This run uses the ASAP7 PDK with modified .lib files. The gates' delay, capacitance and power values were changed, so the results differ from those of the original ASAP7. The other PDK files (.lef, .gds, wire RC) are unchanged.

$ cat src/rtl/uart_fifo_param.sv
// uart_fifo_param: parametrised synchronous FIFO for the UART TX/RX data paths.
// Storage is 2^ADDR_WIDTH entries. Pointers carry an extra wrap bit.
// There are programmable almost-empty and almost-full levels.
// Flush and sticky overflow/underflow flags are also provided.
// Optional feature: define UART_FIFO_FWFT_EN for first-word-fall-through
// output; otherwise Data_Out is a registered read with a one-cycle valid pulse.
module uart_fifo_param #(
   parameter int DATA_WIDTH = 8,
   parameter int ADDR_WIDTH = 4
) (
   input  logic                  Clk,
   input  logic                  Reset,
   input  logic [DATA_WIDTH-1:0] Data_In,
   input  logic                  Write,
   input  logic                  Read,
   input  logic                  Flush,
   input  logic                  Clear_Err,
   input  logic [ADDR_WIDTH:0]   AE_Level,
   input  logic [ADDR_WIDTH:0]   AF_Level,
   output logic [DATA_WIDTH-1:0] Data_Out,
   output logic                  Data_Valid,
   output logic [ADDR_WIDTH:0]   Count,
   output logic [3:0]            Fifo_Status,
   output logic                  Overflow,
   output logic                  Underflow
);

   localparam int DEPTH = 1 << ADDR_WIDTH;
   localparam logic [ADDR_WIDTH:0] FULL_CNT = {1'b1, {ADDR_WIDTH{1'b0}}};
   localparam logic [ADDR_WIDTH:0] PTR_ONE  = {{ADDR_WIDTH{1'b0}}, 1'b1};

   logic [DATA_WIDTH-1:0] mem [DEPTH];
   logic [ADDR_WIDTH:0]   wr_ptr;
   logic [ADDR_WIDTH:0]   rd_ptr;
   logic                  empty;
   logic                  full;
   logic                  rd_acc;
   logic                  wr_acc;
   logic                  rd_rej;
   logic                  wr_rej;

   // Occupancy, flags and request acceptance derived from the registered pointers
   always_comb begin
      Count  = wr_ptr - rd_ptr;
      empty  = (Count == '0);
      full   = (Count == FULL_CNT);
      // Flush wins over both requests, so nothing is accepted or flagged then
      rd_acc = !Flush && Read && !empty;
      rd_rej = !Flush && Read && empty;
      // A full FIFO still takes a write when a read frees a slot in the same cycle
      wr_acc = !Flush && Write && (!full || rd_acc);
      wr_rej = !Flush && Write && !wr_acc;
      Fifo_Status = {(Count <= AE_Level), (Count >= AF_Level), full, empty};
   end

   // Pointer register: advance on accepted operations, clear on flush
   always_ff @(posedge Clk or negedge Reset) begin
      if (!Reset) begin
         wr_ptr <= '0;
         rd_ptr <= '0;
      end else if (Flush) begin
         wr_ptr <= '0;
         rd_ptr <= '0;
      end else begin
         if (wr_acc) wr_ptr <= wr_ptr + PTR_ONE;
         if (rd_acc) rd_ptr <= rd_ptr + PTR_ONE;
      end
   end

   // Storage array: written only by accepted writes; flush leaves contents alone
   always_ff @(posedge Clk) begin
      if (wr_acc) mem[wr_ptr[ADDR_WIDTH-1:0]] <= Data_In;
   end

   // Sticky error flags: a new error in the same cycle as Clear_Err keeps the flag set
   always_ff @(posedge Clk or negedge Reset) begin
      if (!Reset) begin
         Overflow  <= 1'b0;
         Underflow <= 1'b0;
      end else begin
         Overflow  <= (Overflow  && !Clear_Err) || wr_rej;
         Underflow <= (Underflow && !Clear_Err) || rd_rej;
      end
   end

`ifdef UART_FIFO_FWFT_EN
   // Head word is presented directly; zero while there is nothing to present
   always_comb begin
      Data_Valid = !empty;
      Data_Out   = empty ? '0 : mem[rd_ptr[ADDR_WIDTH-1:0]];
   end
`else
   logic [DATA_WIDTH-1:0] rd_data_p1;
   logic                  vld_p1;

   // Registered read stage: data lands one cycle after the accepted read
   always_ff @(posedge Clk or negedge Reset) begin
      if (!Reset) begin
         rd_data_p1 <= '0;
         vld_p1     <= 1'b0;
      end else if (Flush) begin
         vld_p1     <= 1'b0;
      end else begin
         vld_p1 <= rd_acc;
         if (rd_acc) rd_data_p1 <= mem[rd_ptr[ADDR_WIDTH-1:0]];
      end
   end

   // Drive the outputs from the read stage
   always_comb begin
      Data_Out   = rd_data_p1;
      Data_Valid = vld_p1;
   end
`endif

endmodule

$ cat config.mk
export PLATFORM = asap7
export DESIGN_NAME = uart_fifo_param
export DESIGN_NICKNAME = d
export VERILOG_FILES = /design/src/rtl/uart_fifo_param.sv
export SDC_FILE = /design/constraint.sdc
export NUM_CORES = 1
export LEC_CHECK = 0
export BUFFER_PORTS_ARGS = -buffer_cell BUFx2_ASAP7_75t_R
export CORE_ASPECT_RATIO = 0.6
export CORE_MARGIN = 2
export CORE_UTILIZATION = 57
export CORNER = TC
export CTS_CLUSTER_SIZE = 10
export DETAILED_ROUTE_END_ITERATION = 6
export PLACE_DENSITY = 0.75
export SYNTH_ARGS = -nofsm -noshare
export SYNTH_HDL_FRONTEND = slang
export SYNTH_SLANG_ARGS = --single-unit
export TC_NLDM_LIB_FILES = /design/modified/asap7sc7p5t_AO_RVT_TT_nldm_211120.lib /design/modified/asap7sc7p5t_INVBUF_RVT_TT_nldm_220122.lib /design/modified/asap7sc7p5t_OA_RVT_TT_nldm_211120.lib /design/modified/asap7sc7p5t_SIMPLE_RVT_TT_nldm_211120.lib /design/modified/asap7sc7p5t_SEQ_RVT_TT_nldm_220123.lib
export TNS_END_PERCENT = 30
$ cat constraint.sdc
# times in ps, capacitances in fF
create_clock -name Clk -period 490 [get_ports Clk]
set_clock_uncertainty 15 [all_clocks]
set_input_delay 24.5 -clock Clk [delete_from_list [all_inputs] [get_ports Clk]]
set_output_delay 24.5 -clock Clk [all_outputs]
set_load 1 [all_outputs]
$ cat asap7_excerpts/config.mk
# Excerpt of asap7/config.mk
# The design's config.mk overrides what is set with ?=.
export DONT_USE_CELLS          = *x1p*_ASAP7* *xp*_ASAP7*
export DONT_USE_CELLS          += SDF* ICG*
export IO_PLACER_H             ?= M4
export IO_PLACER_V             ?= M5
export PLACE_DENSITY ?= 0.60
export MIN_ROUTING_LAYER       ?= M2
export MIN_CLK_ROUTING_LAYER   ?= M4
export MAX_ROUTING_LAYER       ?= M7
$ cat asap7_excerpts/tech.lef
# Excerpt of asap7/lef/asap7_tech_1x_201209.lef
LAYER M2
  TYPE ROUTING ;
  DIRECTION HORIZONTAL ;
  WIDTH 0.018 ;
  PITCH 0.045 0.036 ;
END M2
LAYER M3
  TYPE ROUTING ;
  DIRECTION VERTICAL ;
  PITCH 0.036 ;
  WIDTH 0.018 ;
END M3
LAYER M4
  TYPE ROUTING ;
  DIRECTION HORIZONTAL ;
  PITCH 0.048 ;
  WIDTH 0.024 ;
END M4
LAYER M5
  TYPE ROUTING ;
  DIRECTION VERTICAL ;
  PITCH 0.048 ;
  WIDTH 0.024 ;
END M5
LAYER M6
  TYPE ROUTING ;
  DIRECTION HORIZONTAL ;
  PITCH 0.064 ;
  WIDTH 0.032 ;
END M6
LAYER M7
  TYPE ROUTING ;
  DIRECTION VERTICAL ;
  PITCH 0.064 ;
  WIDTH 0.032 ;
  TYPE ROUTING ;
  DIRECTION VERTICAL ;
END M7
# Excerpt of asap7/lef/asap7sc7p5t_28_R_1x_220121a.lef
SITE asap7sc7p5t
  CLASS CORE ;
  SIZE 0.054 BY 0.270 ;
END asap7sc7p5t
$ cat asap7_excerpts/setRC.tcl
# Excerpt of asap7/setRC.tcl
# Resistance in kohm and capacitance in fF, per um of wire. Final timing uses extracted values instead.
set_layer_rc -layer M2 -resistance 4.62311E-02 -capacitance 1.84542E-01
set_layer_rc -layer M3 -resistance 3.63251E-02 -capacitance 1.53955E-01
set_layer_rc -layer M4 -resistance 2.03083E-02 -capacitance 1.89434E-01
set_layer_rc -layer M5 -resistance 1.93005E-02 -capacitance 1.71593E-01
set_layer_rc -layer M6 -resistance 1.18619E-02 -capacitance 1.76146E-01
set_layer_rc -layer M7 -resistance 1.25311E-02 -capacitance 1.47030E-01
set_wire_rc -signal -resistance 3.23151E-02 -capacitance 1.73323E-01
set_wire_rc -clock -resistance 5.13971E-02 -capacitance 1.44549E-01
$ cat asap7_excerpts/modified/cells.lib
/* Modified .lib (not the original ASAP7 values) */
/* An excerpt, not the whole library; the values are the modified ones that the flow read. It holds,
   for a selection of cell families, the type with the most total area after synthesis (run 1). Some
   cells of the worst setup path after synthesis (run 1) are included. Some of that path's arcs have
   their delay table, with only the index points near the path's slews and loads. Where several
   tables fit an arc's edges, the slowest sets its delay; tables that set no delay on this path are
   left out. Further tables are examples, with their first few index points only. All files have the
   units and conditions of the first. Everything else is left out. */
/* /design/modified/asap7sc7p5t_AO_RVT_TT_nldm_211120.lib (modified) */
library (asap7sc7p5t_AO_RVT_TT_nldm_211120) {
  delay_model : table_lookup;
  capacitive_load_unit (1,ff);
  leakage_power_unit : "1pW";
  time_unit : "1ps";
  voltage_unit : "1V";
  input_threshold_pct_fall : 50;
  input_threshold_pct_rise : 50;
  nom_voltage : 0.7;
  output_threshold_pct_fall : 50;
  output_threshold_pct_rise : 50;
  slew_lower_threshold_pct_fall : 10;
  slew_lower_threshold_pct_rise : 10;
  slew_upper_threshold_pct_fall : 90;
  slew_upper_threshold_pct_rise : 90;
  lu_table_template (delay_template_7x7_x1) {
    variable_1 : input_net_transition;
    variable_2 : total_output_net_capacitance;
  }
  cell (AO21x1_ASAP7_75t_R) {
    area : 0.08748;
    pin (Y) {
      direction : output;
      function : "(A1 * A2) + (B)";
      timing () {
        related_pin : "A1";
        timing_sense : positive_unate;
        timing_type : combinational;
        cell_rise (delay_template_7x7_x1) {
          index_1 ("20, 40, 80, 160");
          index_2 ("0.72, 1.44, 2.88");
          values ( \
            "18.8007, 21.9073, 27.5553", \
            "21.8152, 24.975, 30.7195", \
            "26.0099, 29.2643, 35.0981", \
            "31.8217, 35.2461, 41.1595" \
          );
        }
      }
    }
    pin (A1) {
      direction : input;
      capacitance : 0.795116;
    }
    pin (A2) {
      direction : input;
      capacitance : 0.815129;
    }
    pin (B) {
      direction : input;
      capacitance : 0.816154;
    }
  }
  cell (AO21x2_ASAP7_75t_R) {
    area : 0.10206;
    leakage_power () {
      value : 425.664;
    }
    pin (Y) {
      direction : output;
      function : "(A1 * A2) + (B)";
    }
    pin (A1) {
      direction : input;
      capacitance : 0.795565;
    }
    pin (A2) {
      direction : input;
      capacitance : 0.817674;
    }
    pin (B) {
      direction : input;
      capacitance : 0.818598;
    }
  }
}
/* /design/modified/asap7sc7p5t_INVBUF_RVT_TT_nldm_220122.lib (modified) */
library (asap7sc7p5t_INVBUF_RVT_TT_nldm_211120) {
  lu_table_template (delay_template_7x7_x1) {
    variable_1 : input_net_transition;
    variable_2 : total_output_net_capacitance;
  }
  cell (BUFx2_ASAP7_75t_R) {
    area : 0.0729;
    leakage_power () {
      value : 263.302;
    }
    pin (Y) {
      direction : output;
      function : "A";
      timing () {
        related_pin : "A";
        timing_sense : positive_unate;
        timing_type : combinational;
        cell_rise (delay_template_7x7_x1) {
          index_1 ("10, 20, 40, 80, 160");
          index_2 ("5.76, 11.52, 23.04");
          values ( \
            "21.2857, 29.9163, 47.0387", \
            "23.6513, 32.2799, 49.4377", \
            "27.8422, 36.5077, 53.6214", \
            "33.4612, 42.1733, 59.3275", \
            "41.0228, 49.7556, 66.928" \
          );
        }
      }
    }
    pin (A) {
      direction : input;
      capacitance : 0.790733;
    }
  }
  cell (INVx1_ASAP7_75t_R) {
    area : 0.04374;
    leakage_power () {
      value : 119.2;
    }
    pin (Y) {
      direction : output;
      function : "!A";
      timing () {
        related_pin : "A";
        timing_sense : negative_unate;
        timing_type : combinational;
        cell_fall (delay_template_7x7_x1) {
          index_1 ("10, 20");
          index_2 ("1.44, 2.88");
          values ( \
            "6.29895, 9.19882", \
            "8.29207, 11.4091" \
          );
        }
      }
    }
    pin (A) {
      direction : input;
      capacitance : 0.911294;
    }
  }
}
/* /design/modified/asap7sc7p5t_OA_RVT_TT_nldm_211120.lib (modified) */
library (asap7sc7p5t_OA_RVT_TT_nldm_211120) {
  lu_table_template (delay_template_7x7_x1) {
    variable_1 : input_net_transition;
    variable_2 : total_output_net_capacitance;
  }
  cell (OA211x2_ASAP7_75t_R) {
    area : 0.11664;
    leakage_power () {
      value : 270.943;
    }
    pin (Y) {
      direction : output;
      function : "(A1 * B * C) + (A2 * B * C)";
    }
    pin (A1) {
      direction : input;
      capacitance : 0.673567;
    }
    pin (A2) {
      direction : input;
      capacitance : 0.713333;
    }
    pin (B) {
      direction : input;
      capacitance : 0.543461;
    }
    pin (C) {
      direction : input;
      capacitance : 0.558147;
    }
  }
  cell (OA21x2_ASAP7_75t_R) {
    area : 0.10206;
    pin (Y) {
      direction : output;
      function : "(A1 * B) + (A2 * B)";
      timing () {
        related_pin : "A2";
        timing_sense : positive_unate;
        timing_type : combinational;
        cell_rise (delay_template_7x7_x1) {
          index_1 ("20, 40");
          index_2 ("1.44, 2.88");
          values ( \
            "16.0522, 18.4249", \
            "19.4931, 21.8983" \
          );
        }
      }
    }
    pin (A1) {
      direction : input;
      capacitance : 0.765464;
    }
    pin (A2) {
      direction : input;
      capacitance : 0.80715;
    }
    pin (B) {
      direction : input;
      capacitance : 0.790263;
    }
  }
}
/* /design/modified/asap7sc7p5t_SIMPLE_RVT_TT_nldm_211120.lib (modified) */
library (asap7sc7p5t_SIMPLE_RVT_TT_nldm_211120) {
  lu_table_template (delay_template_7x7_x1) {
    variable_1 : input_net_transition;
    variable_2 : total_output_net_capacitance;
  }
  power_lut_template (power_template_7x7_x1) {
    variable_1 : input_transition_time;
    variable_2 : total_output_net_capacitance;
  }
  cell (AND3x1_ASAP7_75t_R) {
    area : 0.08748;
    leakage_power () {
      value : 145.094;
    }
    pin (Y) {
      direction : output;
      function : "(A * B * C)";
      timing () {
        related_pin : "A";
        timing_sense : positive_unate;
        timing_type : combinational;
        cell_rise (delay_template_7x7_x1) {
          index_1 ("5, 10");
          index_2 ("0.72, 1.44");
          values ( \
            "11.1706, 13.0997", \
            "11.8315, 13.7846" \
          );
        }
      }
      internal_power () {
        related_pin : "C";
        rise_power (power_template_7x7_x1) {
          index_1 ("5, 10, 20");
          index_2 ("0.72, 1.44");
          values ( \
            "0.0874963, 0.091313", \
            "0.0846191, 0.0882609", \
            "0.0803773, 0.0836815" \
          );
        }
      }
    }
    pin (A) {
      direction : input;
      capacitance : 0.695911;
    }
    pin (B) {
      direction : input;
      capacitance : 0.652558;
    }
    pin (C) {
      direction : input;
      capacitance : 0.651702;
    }
  }
  cell (FAx1_ASAP7_75t_R) {
    area : 0.20412;
    pin (CON) {
      direction : output;
      function : "(!A * !B) + (!A * !CI) + (!B * !CI)";
      timing () {
        related_pin : "CI";
        timing_sense : negative_unate;
        timing_type : combinational;
        when : "(!A * B)";
        cell_rise (delay_template_7x7_x1) {
          index_1 ("5, 10");
          index_2 ("1.44, 2.88, 5.76, 11.52");
          values ( \
            "16.0768, 23.6147, 38.5461, 68.3054", \
            "17.0792, 24.6233, 39.6948, 69.4683" \
          );
        }
      }
    }
    pin (SN) {
      direction : output;
      function : "(A * B * !CI) + (A * !B * CI) + (!A * B * CI) + (!A * !B * !CI)";
    }
    pin (A) {
      direction : input;
      capacitance : 2.15581;
    }
    pin (B) {
      direction : input;
      capacitance : 2.35612;
    }
    pin (CI) {
      direction : input;
      capacitance : 1.76346;
    }
  }
  cell (MAJx2_ASAP7_75t_R) {
    area : 0.13122;
    leakage_power () {
      value : 391.316;
    }
    pin (Y) {
      direction : output;
      function : "(A * B) + (A * C) + (B * C)";
    }
    pin (A) {
      direction : input;
      capacitance : 0.705189;
    }
    pin (B) {
      direction : input;
      capacitance : 1.3307;
    }
    pin (C) {
      direction : input;
      capacitance : 1.13163;
    }
  }
  cell (NAND2x1_ASAP7_75t_R) {
    area : 0.08748;
    leakage_power () {
      value : 127.73;
    }
    pin (Y) {
      direction : output;
      function : "(!A) + (!B)";
      timing () {
        related_pin : "A";
        timing_sense : negative_unate;
        timing_type : combinational;
        cell_fall (delay_template_7x7_x1) {
          index_1 ("20, 40");
          index_2 ("1.44, 2.88");
          values ( \
            "7.09609, 9.49736", \
            "8.80691, 11.6138" \
          );
        }
      }
      internal_power () {
        related_pin : "B";
        rise_power (power_template_7x7_x1) {
          index_1 ("5, 10");
          index_2 ("0.72, 1.44, 2.88");
          values ( \
            "0.126032, 0.131045, 0.135106", \
            "0.121074, 0.125002, 0.129545" \
          );
        }
      }
    }
    pin (A) {
      direction : input;
      capacitance : 1.24763;
    }
    pin (B) {
      direction : input;
      capacitance : 1.24782;
    }
  }
  cell (NOR2x1_ASAP7_75t_R) {
    area : 0.08748;
    leakage_power () {
      value : 155.919;
    }
    pin (Y) {
      direction : output;
      function : "(!A * !B)";
      timing () {
        related_pin : "A";
        timing_sense : negative_unate;
        timing_type : combinational;
        cell_rise (delay_template_7x7_x1) {
          index_1 ("5, 10, 20");
          index_2 ("0.72, 1.44, 2.88");
          values ( \
            "5.41275, 7.04902, 10.2725", \
            "6.28966, 7.93885, 11.1791", \
            "7.68195, 9.51706, 12.7747" \
          );
        }
      }
    }
    pin (A) {
      direction : input;
      capacitance : 1.28174;
    }
    pin (B) {
      direction : input;
      capacitance : 1.30199;
    }
  }
  cell (OR3x1_ASAP7_75t_R) {
    area : 0.08748;
    leakage_power () {
      value : 224.245;
    }
    pin (Y) {
      direction : output;
      function : "(A) + (B) + (C)";
      timing () {
        related_pin : "A";
        timing_sense : positive_unate;
        timing_type : combinational;
        cell_fall (delay_template_7x7_x1) {
          index_1 ("5, 10");
          index_2 ("1.44, 2.88, 5.76, 11.52");
          values ( \
            "25.8196, 31.0467, 40.0894, 56.9409", \
            "26.7355, 31.946, 41.0115, 57.8325" \
          );
        }
      }
    }
    pin (A) {
      direction : input;
      capacitance : 0.591509;
    }
    pin (B) {
      direction : input;
      capacitance : 0.553062;
    }
    pin (C) {
      direction : input;
      capacitance : 0.553348;
    }
  }
  cell (TIEHIx1_ASAP7_75t_R) {
    area : 0.04374;
    leakage_power () {
      value : 1.36786;
    }
    pin (H) {
      direction : output;
      function : "1";
    }
  }
  cell (XNOR2x2_ASAP7_75t_R) {
    area : 0.16038;
    leakage_power () {
      value : 411.574;
    }
    pin (Y) {
      direction : output;
      function : "(A * B) + (!A * !B)";
      timing () {
        related_pin : "B";
        timing_sense : negative_unate;
        timing_type : combinational;
        when : "!A";
        cell_rise (delay_template_7x7_x1) {
          index_1 ("5, 10");
          index_2 ("1.44, 2.88, 5.76");
          values ( \
            "16.3565, 18.272, 21.7559", \
            "17.2477, 19.1503, 22.6349" \
          );
        }
      }
    }
    pin (A) {
      direction : input;
      capacitance : 1.26445;
    }
    pin (B) {
      direction : input;
      capacitance : 1.22245;
    }
  }
}
/* /design/modified/asap7sc7p5t_SEQ_RVT_TT_nldm_220123.lib (modified) */
library (asap7sc7p5t_SEQ_RVT_TT_nldm_220123) {
  lu_table_template (delay_template_7x7) {
    variable_1 : input_net_transition;
    variable_2 : total_output_net_capacitance;
  }
  power_lut_template (passive_power_template_7x1) {
    variable_1 : input_transition_time;
  }
  cell (DFFASRHQNx1_ASAP7_75t_R) {
    area : 0.37908;
    pin (QN) {
      direction : output;
      function : "IQN";
      timing () {
        related_pin : "CLK";
        timing_sense : non_unate;
        timing_type : rising_edge;
        cell_fall (delay_template_7x7) {
          index_1 ("5, 10");
          index_2 ("0.72, 1.44, 2.88");
          values ( \
            "30.3435, 33.7171, 38.9853", \
            "31.3361, 34.7176, 39.9883" \
          );
        }
      }
    }
    pin (CLK) {
      direction : input;
      capacitance : 0.45827;
    }
    pin (D) {
      direction : input;
      capacitance : 0.556062;
    }
    pin (RESETN) {
      direction : input;
      capacitance : 0.732392;
    }
    pin (SETN) {
      direction : input;
      capacitance : 1.06866;
    }
    ff (IQN,IQNN) {
      clear : "!SETN";
      clocked_on : "CLK";
      next_state : "!D";
      preset : "!RESETN";
    }
  }
  cell (DFFHQNx1_ASAP7_75t_R) {
    area : 0.2916;
    leakage_power () {
      value : 298.658;
    }
    pin (QN) {
      direction : output;
      function : "IQN";
    }
    pin (CLK) {
      direction : input;
      capacitance : 0.469989;
      internal_power () {
        when : "(!D * !QN)";
        fall_power (passive_power_template_7x1) {
          index_1 ("5, 10");
          values ( \
            "0.52793, 0.524773" \
          );
        }
      }
    }
    pin (D) {
      direction : input;
      capacitance : 0.553234;
    }
    ff (IQN,IQNN) {
      clocked_on : "CLK";
      next_state : "!D";
    }
  }
}
# results with the modified .lib
* The excerpt's cells in the synthesized netlist (run 1)
** Cells by type
- DFFHQNx1 :: count 128, area 37.325 sq um
- AND3x1 :: count 116, area 10.148 sq um
- NAND2x1 :: count 109, area 9.535 sq um
- DFFASRHQNx1 :: count 21, area 7.961 sq um
- OA211x2 :: count 68, area 7.932 sq um
- AO21x2 :: count 61, area 6.226 sq um
- INVx1 :: count 124, area 5.424 sq um
- OA21x2 :: count 45, area 4.593 sq um
- AO21x1 :: count 43, area 3.762 sq um
- OR3x1 :: count 42, area 3.674 sq um
- BUFx2 :: count 42, area 3.062 sq um
- XNOR2x2 :: count 8, area 1.283 sq um
- MAJx2 :: count 8, area 1.050 sq um
- NOR2x1 :: count 7, area 0.612 sq um
- FAx1 :: count 1, area 0.204 sq um
- TIEHIx1 :: count 1, area 0.044 sq um
- other types (25) :: count 80, area 10.527 sq um
- total :: count 904, area 113.360 sq um

* Worst setup path after synthesis (run 1), arc by arc
No wires, ideal clock.
** Start of the path
- Kind :: register -> register
- Launch clock arrival :: 0.0 ps
** Arc by arc
- DFFASRHQNx1 :: timing arc CLK->QN, edge in and out rise->fall, input transition 0.0 ps, load 1.49 fF, cell delay 32.9 ps, output arrival 32.9 ps
- BUFx4f :: timing arc A->Y, edge in and out fall->fall, input transition 16.3 ps, load 8.57 fF, cell delay 20.4 ps, output arrival 53.2 ps
- INVx2 :: timing arc A->Y, edge in and out fall->rise, input transition 14.2 ps, load 3.94 fF, cell delay 9.2 ps, output arrival 62.5 ps
- BUFx2 :: timing arc A->Y, edge in and out rise->rise, input transition 12.5 ps, load 11.56 fF, cell delay 30.6 ps, output arrival 93.0 ps
- BUFx2 :: timing arc A->Y, edge in and out rise->rise, input transition 40.4 ps, load 7.65 fF, cell delay 30.7 ps, output arrival 123.8 ps
- NAND2x1 :: timing arc A->Y, edge in and out rise->fall, input transition 28.1 ps, load 1.76 fF, cell delay 8.4 ps, output arrival 132.1 ps
- FAx1 :: timing arc CI->CON, edge in and out fall->rise, input transition 9.2 ps, load 3.77 fF, cell delay 29.1 ps, output arrival 161.2 ps
- XNOR2x2 :: timing arc B->Y, edge in and out rise->fall, input transition 55.7 ps, load 1.09 fF, cell delay 25.2 ps, output arrival 186.5 ps
- XNOR2x2 :: timing arc B->Y, edge in and out fall->rise, input transition 6.4 ps, load 3.55 fF, cell delay 19.3 ps, output arrival 205.8 ps
- INVx1 :: timing arc A->Y, edge in and out rise->fall, input transition 12.4 ps, load 1.59 fF, cell delay 7.1 ps, output arrival 212.9 ps
- OR3x1 :: timing arc A->Y, edge in and out fall->fall, input transition 8.5 ps, load 3.13 fF, cell delay 32.4 ps, output arrival 245.3 ps
- AOI21x1 :: timing arc B->Y, edge in and out fall->rise, input transition 24.4 ps, load 4.20 fF, cell delay 28.4 ps, output arrival 273.7 ps
- AO21x1 :: timing arc A1->Y, edge in and out rise->rise, input transition 41.8 ps, load 0.79 fF, cell delay 22.3 ps, output arrival 296.0 ps
- BUFx2 :: timing arc A->Y, edge in and out rise->rise, input transition 11.5 ps, load 8.27 fF, cell delay 25.4 ps, output arrival 321.4 ps
- BUFx2 :: timing arc A->Y, edge in and out rise->rise, input transition 29.8 ps, load 8.94 fF, cell delay 30.5 ps, output arrival 351.9 ps
- OA21x2 :: timing arc A2->Y, edge in and out rise->rise, input transition 32.1 ps, load 0.55 fF, cell delay 16.7 ps, output arrival 368.5 ps
** At the end point
- Arrival time :: 368.5 ps
- Data required time :: 467.8 ps
- Setup slack :: 99.3 ps

# results with the modified .lib
==> results of run 1 <==
cell families (layout without fill, tap and decap cells):
logic type,Yosys count,in the layout,share of synthesized area
buffers and inverters,199,253,0.1143
xor gates and xnor gates,10,10,0.01415
AOI/OAI and AO/OA,231,231,0.2175
other,1,21,0.0003859
and+or+nand+nor,305,305,0.2431
DFF,149,149,0.3995
adders and majority gates,9,9,0.01106
per-stage QoR:
| stage | area (µm²) | hold slack [ps] | cells | worst slack [ps] | utilization |
|---|---|---|---|---|---|
| after CTS | 121.2 | 0.1108 | 1056 | 91.85 | 0.6342 |
| after global routing | 121.2 | 0.4973 | 1056 | 62.06 | 0.6342 |
| after detailed placement | 113.0 | 23.70 | 981 | 93.73 | 0.5913 |
| after floorplan | 114.2 | -2.774 | 924 | 99.26 | - |
| final | 121.2 | 1.505 | 1056 | 65.01 | 0.6342 |
| after global placement | 113.0 | 23.51 | 981 | 100.0 | 0.5913 |
power groups by stage:
| stage | combinational (W) | clock (W) | sequential (W) |
|---|---|---|---|
| finish | 0.000442 | 0.000358 | 0.000447 |
| global route | 0.000458 | 0.000370 | 0.000449 |
| CTS | 0.000437 | 0.000359 | 0.000447 |
| detailed placement | 0.000427 | 0 | 0.000455 |
| global placement | 0.000426 | 0 | 0.000455 |
| floorplan | 0.000378 | 0 | 0.000444 |
cell usage after synthesis (all sizes together):
master and instances:
OR3 42, NOR2 7, OA21 45, DFFHQN 128, AOI211 1, FA 1, AO211 1, AND4 3
AO222 1, XNOR2 8, AND3 116, OR4 1, AOI21 2, OA211 68, AO21 104, AO32 3
NAND3 3, XOR2 2, OR2 2, BUF 72, AO22 1, AO221 2, AND2 10, DFFASRHQN 21
OAI21 1, MAJ 8, OA222 1, INV 127, OR5 4, TIEHI 1, NAND2 117, AO31 1
placed cells by master, fill, tap and decap left out, types with 7 or more instances in the layout:
cell type	count
BUFx10	17
NAND2x2	8
OA211x2	68
OA21x2	45
MAJx2	8
AO21x2	61
XNOR2x2	8
TIEHIx1	21
DFFHQNx1	128
INVx1	125
BUFx2	86
BUFx3	8
NOR2x1	7
OR3x1	42
AND3x1	116
AO21x1	43
DFFASRHQNx1	21
AND2x2	10
NAND2x1	109
state kept, by name, summed over array words and instances, names as in the netlist:
name        count
Data_Out        8
Data_Valid      1
Underflow       1
mem           128
rd_ptr          5
Overflow        1
wr_ptr          5
layer usage:
layer / global-route usage / part of all wire / vias to the layer above
M5: 0.02048 / 0.021 / 0
M1: - / - / 3130
M7: 0 / 0 / -
M4: 0.03469 / 0.17 / 70
M6: 0 / 0 / 0
M2: 0.2691 / 0.40 / 4509
M3: 0.1536 / 0.41 / 734
worst paths after layout:
| check | from | slack, ps | cells past startpoint | endpoint |
|---|---|---|---|---|
| worst min register to register | mem[15][1] | 24 | 2 | mem[15][1] |
| worst min-delay path | Data_In[7] | 2 | 5 | mem[12][7] |
| min in group asynchronous | Reset | 8 | 6 | wr_ptr[0] |
| worst max register to register | rd_ptr[0] | 65 | 11 | mem[6][6] |
| worst max-delay path | rd_ptr[0] | 65 | 11 | mem[6][6] |
| max in group asynchronous | Reset | 419 | 6 | Data_Out[5] |
critical path, cell delays in order (launching register included):
cell	delay, ps
DFFASRHQNx1	69
INVx2	17
NAND2x1	8
FAx1	32
XNOR2x2	26
XNOR2x2	20
INVx1	7
OR3x1	33
AO21x2	39
OA211x2	46
NAND2x2	35
AO21x2	27
layout make-up:
type,instances,area share
Clock buffer,24,0.03670
Clock inverter,8,0.004934
Inverter,127,0.04621
Multi-Input combinational cell,555,0.4545
Sequential cell,149,0.3738
Tap cell,78,0.01877
Tie cell,21,0.007581
Timing Repair Buffer,94,0.05752
repair_timing:
item                                   CTS  global route
setup buffers                            0             0
endpoints found under the hold margin  166             0
hold buffers                            43             0
==> results.toml, run 1 <==
[outcome]
status = "finished clean"

[drt]
ant_nets = 0
vias_per_cell = 7.995
drtIter0Drc = 233
vias = 8443
m2Wirelength_mm = 1.078
drt-wirelength-per-cell_um = 2.554
drc = 0
wl_m3_mm = 1.103
firstDrtPassIters = 4
routed_wl_mm = 2.697
wl_m4_um = 458

[power_and_ir_drop]
combPwrFrac = 0.354
leakagePower_nw = 196.2
ir_drop_mv = 3.597
power_frac_seq = 0.359
switchingPower_w = 0.0004681
power_density_mw_per_mm2 = 10300
total_power_w = 0.001248
p_sw_frac = 0.3752
p_clk_frac = 0.287
p_int_w = 0.0007792

[global_routing]
gr-total-overflow = 0
grt_pass1_vias = 6817
grt_max_degree = 58
grt_pass1_wl_mm = 3.999
grt_use_total = 0.09663

[sta]
hold_viol_final = 0
tns_ps = 0
slew_headroom = 0.3612
grt_setup_unrepaired = "false"
max_freq_mhz = 2353
finalSetupViolCount = 0
finalCriticalPeriod_ps = 425.0
worst_slew_pin_slew_ps = 204.4
fin_crit_sh = 0.8673
drv_slew = 0

[clocking]
post_cts_resized = 0
cts_tree = "built"
cts_sinks = 149
cts_buffer_depth = 2
clk_latency_ps = 73
clk_pin_slew_ps = 12
cts_root_buffer = "BUFx4"
numCtsBuffers = 17
h-tree-depth = 4

[run]
drv_cap = 0

[critical_path]
cp-end-kind = "register"
critPathMaxFanout = 36
cp.arrival_ps = 472
cp-start-kind = "register"
worstSetupPathType = "reg -> reg"
worstPathRequired_ps = 537

[cells_and_area]
drive_above_1_share = 0.3548
nets = 990
diodes = 0
multiInputGateArea_um2 = 55.07
nFillCells = 1040
register_area_um2 = 45.29
syn2layout_area_growth_pct = 6.882

[floorplan]
fp-row-count = 39
fp.dieH_um = 14.92
core_um2 = 191.1
num_io_pins = 44
start_util = 0.5933
die_area_um2 = 331.4
dieWidth_um = 22.21

[logic_synthesis]
syn_avg_cell_area_um2 = 0.1254
synth_cell_types = 41
syn-cell-area_um2 = 113.4
yosysSeqAreaShare = 0.3995
yosysWarnings = 1
ys_seq_elements = 149
yosys-top-cells-area = "DFFHQNx1 (33%), AND3x1 (9.0%), NAND2x1 (8.4%)"
syn_inst = 904
yosysTopAreaCell = "DFFHQNx1"
yosysTopAreaCellShare = 0.3293

[place]
place_congestion = 0.5973
dp_hpwl_mm = 1.651
portBuffers = 43

[hold_path]
hold_path.class = "in -> reg"
(Power assumes the default switching activity.)
==> run 2, diff against run 1 <==
--- a/config.mk
+++ b/config.mk
@@ -13,6 +13,8 @@
 export CTS_CLUSTER_SIZE = 10
 export DETAILED_ROUTE_END_ITERATION = 6
 export PLACE_DENSITY = 0.75
+export SKIP_CTS_REPAIR_TIMING = 1
+export SLEW_MARGIN = 20
 export SYNTH_ARGS = -nofsm -noshare
 export SYNTH_HDL_FRONTEND = slang
 export SYNTH_SLANG_ARGS = --single-unit
==> constraint.sdc (replaced) <==
# times in ps, capacitances in fF
create_clock -name Clk -period 490 [get_ports Clk]
set_clock_uncertainty 15 [all_clocks]
set_input_delay 73.5 -clock Clk [delete_from_list [all_inputs] [get_ports Clk]]
set_output_delay 73.5 -clock Clk [all_outputs]
set_load 1 [all_outputs]
# results with the modified .lib
==> results.toml, run 2 (synthesis results as in run 1) <==
[outcome]
status = "finished clean"

[critical_path]
regToRegStartpoint = "wr_ptr[1]"
cp.arrival_ps = 354
ff2ff_path_depth = 10
cpMaxStageDelayCell = "DFFASRHQNx1"
r2r_end = "mem[5][4]"
path_delay_family = "flip-flops"
cp-start-kind = "register"
worstSetupPathType = "reg -> out"
r2r_setup_slack_ps = 76
critPathMaxFanout = 11
critPathBufInv = 4
slowest_delay_ps = 59
crit_chain = "INVx1 -> FAx1 -> XNOR2x2 -> XNOR2x2 -> INVx1 -> OR3x1 -> AO221x2 -> INVx2 -> BUFx2"
worstPathRequired_ps = 402
cp-end-kind = "output pin"

[floorplan]
num_io_pins = 44
fp-row-count = 39
fp.dieH_um = 14.92
start_util = 0.5933
core_um2 = 191.1
dieWidth_um = 22.21
die_area_um2 = 331.4

[clocking]
numCtsBuffers = 17
cts_tree = "built"
cts_sinks = 149
cts_root_buffer = "BUFx4"
clk_pin_slew_ps = 13
cts_buffer_depth = 2
h-tree-depth = 4
clk_latency_ps = 72

[global_routing]
grt_use_total = 0.08927
gr-total-overflow = 0
grt_pass1_wl_mm = 3.742
grt_pass1_vias = 6757
grt_max_degree = 61

[hold_path]
hold_path.class = "in -> reg"
hold_end = "Underflow"
whs_path_depth = 3
hp-start = "Clear_Err"

[sta]
worst_slew_pin_slew_ps = 226.2
fin_crit_sh = 0.9028
hold_viol_final = 0
drv_slew = 0
finalSetupViolCount = 0
slew_headroom = 0.2930
tns_ps = 0
grt_setup_unrepaired = "false"
finalCriticalPeriod_ps = 442.4
max_freq_mhz = 2260

[cells_and_area]
nets = 948
syn2layout_area_growth_pct = 4.129
final_cells = 1014
diodes = 0
nFillCells = 1003
final_cell_mix = "DFFHQNx1 (128), INVx1 (124), AND3x1 (116)"
drive_above_1_share = 0.3269
mostFrequentLayoutCell = "DFFHQNx1"
largest_register_ff_count = 128

[drt]
drt-wirelength-per-cell_um = 2.449
vias = 8163
wl_m4_um = 378
ant_nets = 0
routed_wl_mm = 2.483
m2Wirelength_mm = 1.035
vias_per_cell = 8.050
drc = 0
wl_m3_mm = 1.004
firstDrtPassIters = 3
drtIter0Drc = 223

[place]
portBuffers = 43
place_congestion = 0.5913
place_inst = 981
dp_hpwl_mm = 1.643

[power_and_ir_drop]
power_density_mw_per_mm2 = 10390
ir_drop_mv = 3.051
leakagePower_nw = 189.8

[run]
drv_cap = 0
## run 2: cell count changes in the layout (fill, tap and decap cells not counted), moves of 3 or more
cell    before  now
BUFx5        0    6
INVx3        5    2
BUFx4f       0    6
BUFx2       86   45
BUFx6f       6    0
## run 2: cell type report
type / instances / area (µm²) / area share
Multi-Input combinational cell: 555 / 55.07 / 0.4665
Sequential cell: 149 / 45.29 / 0.3836
Inverter: 127 / 5.599 / 0.04743
Clock buffer: 30 / 4.841 / 0.04101
Timing Repair Buffer: 52 / 3.907 / 0.03310
Tap cell: 78 / 2.274 / 0.01927
Tie cell: 21 / 0.9185 / 0.007782
Clock inverter: 2 / 0.1458 / 0.001235
## run 2: worst min-delay path, cell delays in order
cell and delay (ps):
BUFx2 10, INVx1 5, AO32x1 17
## run 2: how the worst max path moves through the flow
stage | startpoint | end | cells after the start
after detailed placement | rd_ptr[1] | mem[14][3] | 9
after global placement | rd_ptr[1] | mem[5][2] | 9
after global routing | wr_ptr[1] | Fifo_Status[0] | 9
final | wr_ptr[1] | Fifo_Status[0] | 9
after floorplan | rd_ptr[0] | Fifo_Status[0] | 13
after CTS | rd_ptr[1] | Fifo_Status[0] | 8
## run 2: power breakdown
| group | switching, W | leakage (nW) | internal (W) |
|---|---|---|---|
| clock network | 0.000150 | 13.6 | 0.000201 |
| registers | 0.0000385 | 41.2 | 0.000407 |
| logic | 0.000256 | 135 | 0.000174 |
## run 2: stage by stage
step	power, W	utilization	hold slack, ps	worst slack (ps)	area, µm²
global route	0.001260	0.6178	8.036	37.74	118.0
detailed placement	0.0008803	0.5913	23.67	97.44	113.0
floorplan	0.0008224	-	22.91	89.18	114.2
CTS	0.001225	0.6174	-1.497	49.45	118.0
global placement	0.0008783	0.5913	23.67	102.0	113.0
finish	0.001227	0.6178	10.96	47.61	118.0
## run 2: routing by layer
layer,GRT usage,part of all wire,up-vias
M4,0.03705,0.15,72
M2,0.2444,0.42,4423
M6,0,0,0
M7,0,0,-
M3,0.1402,0.40,622
M1,-,-,3046
M5,0.02120,0.027,0
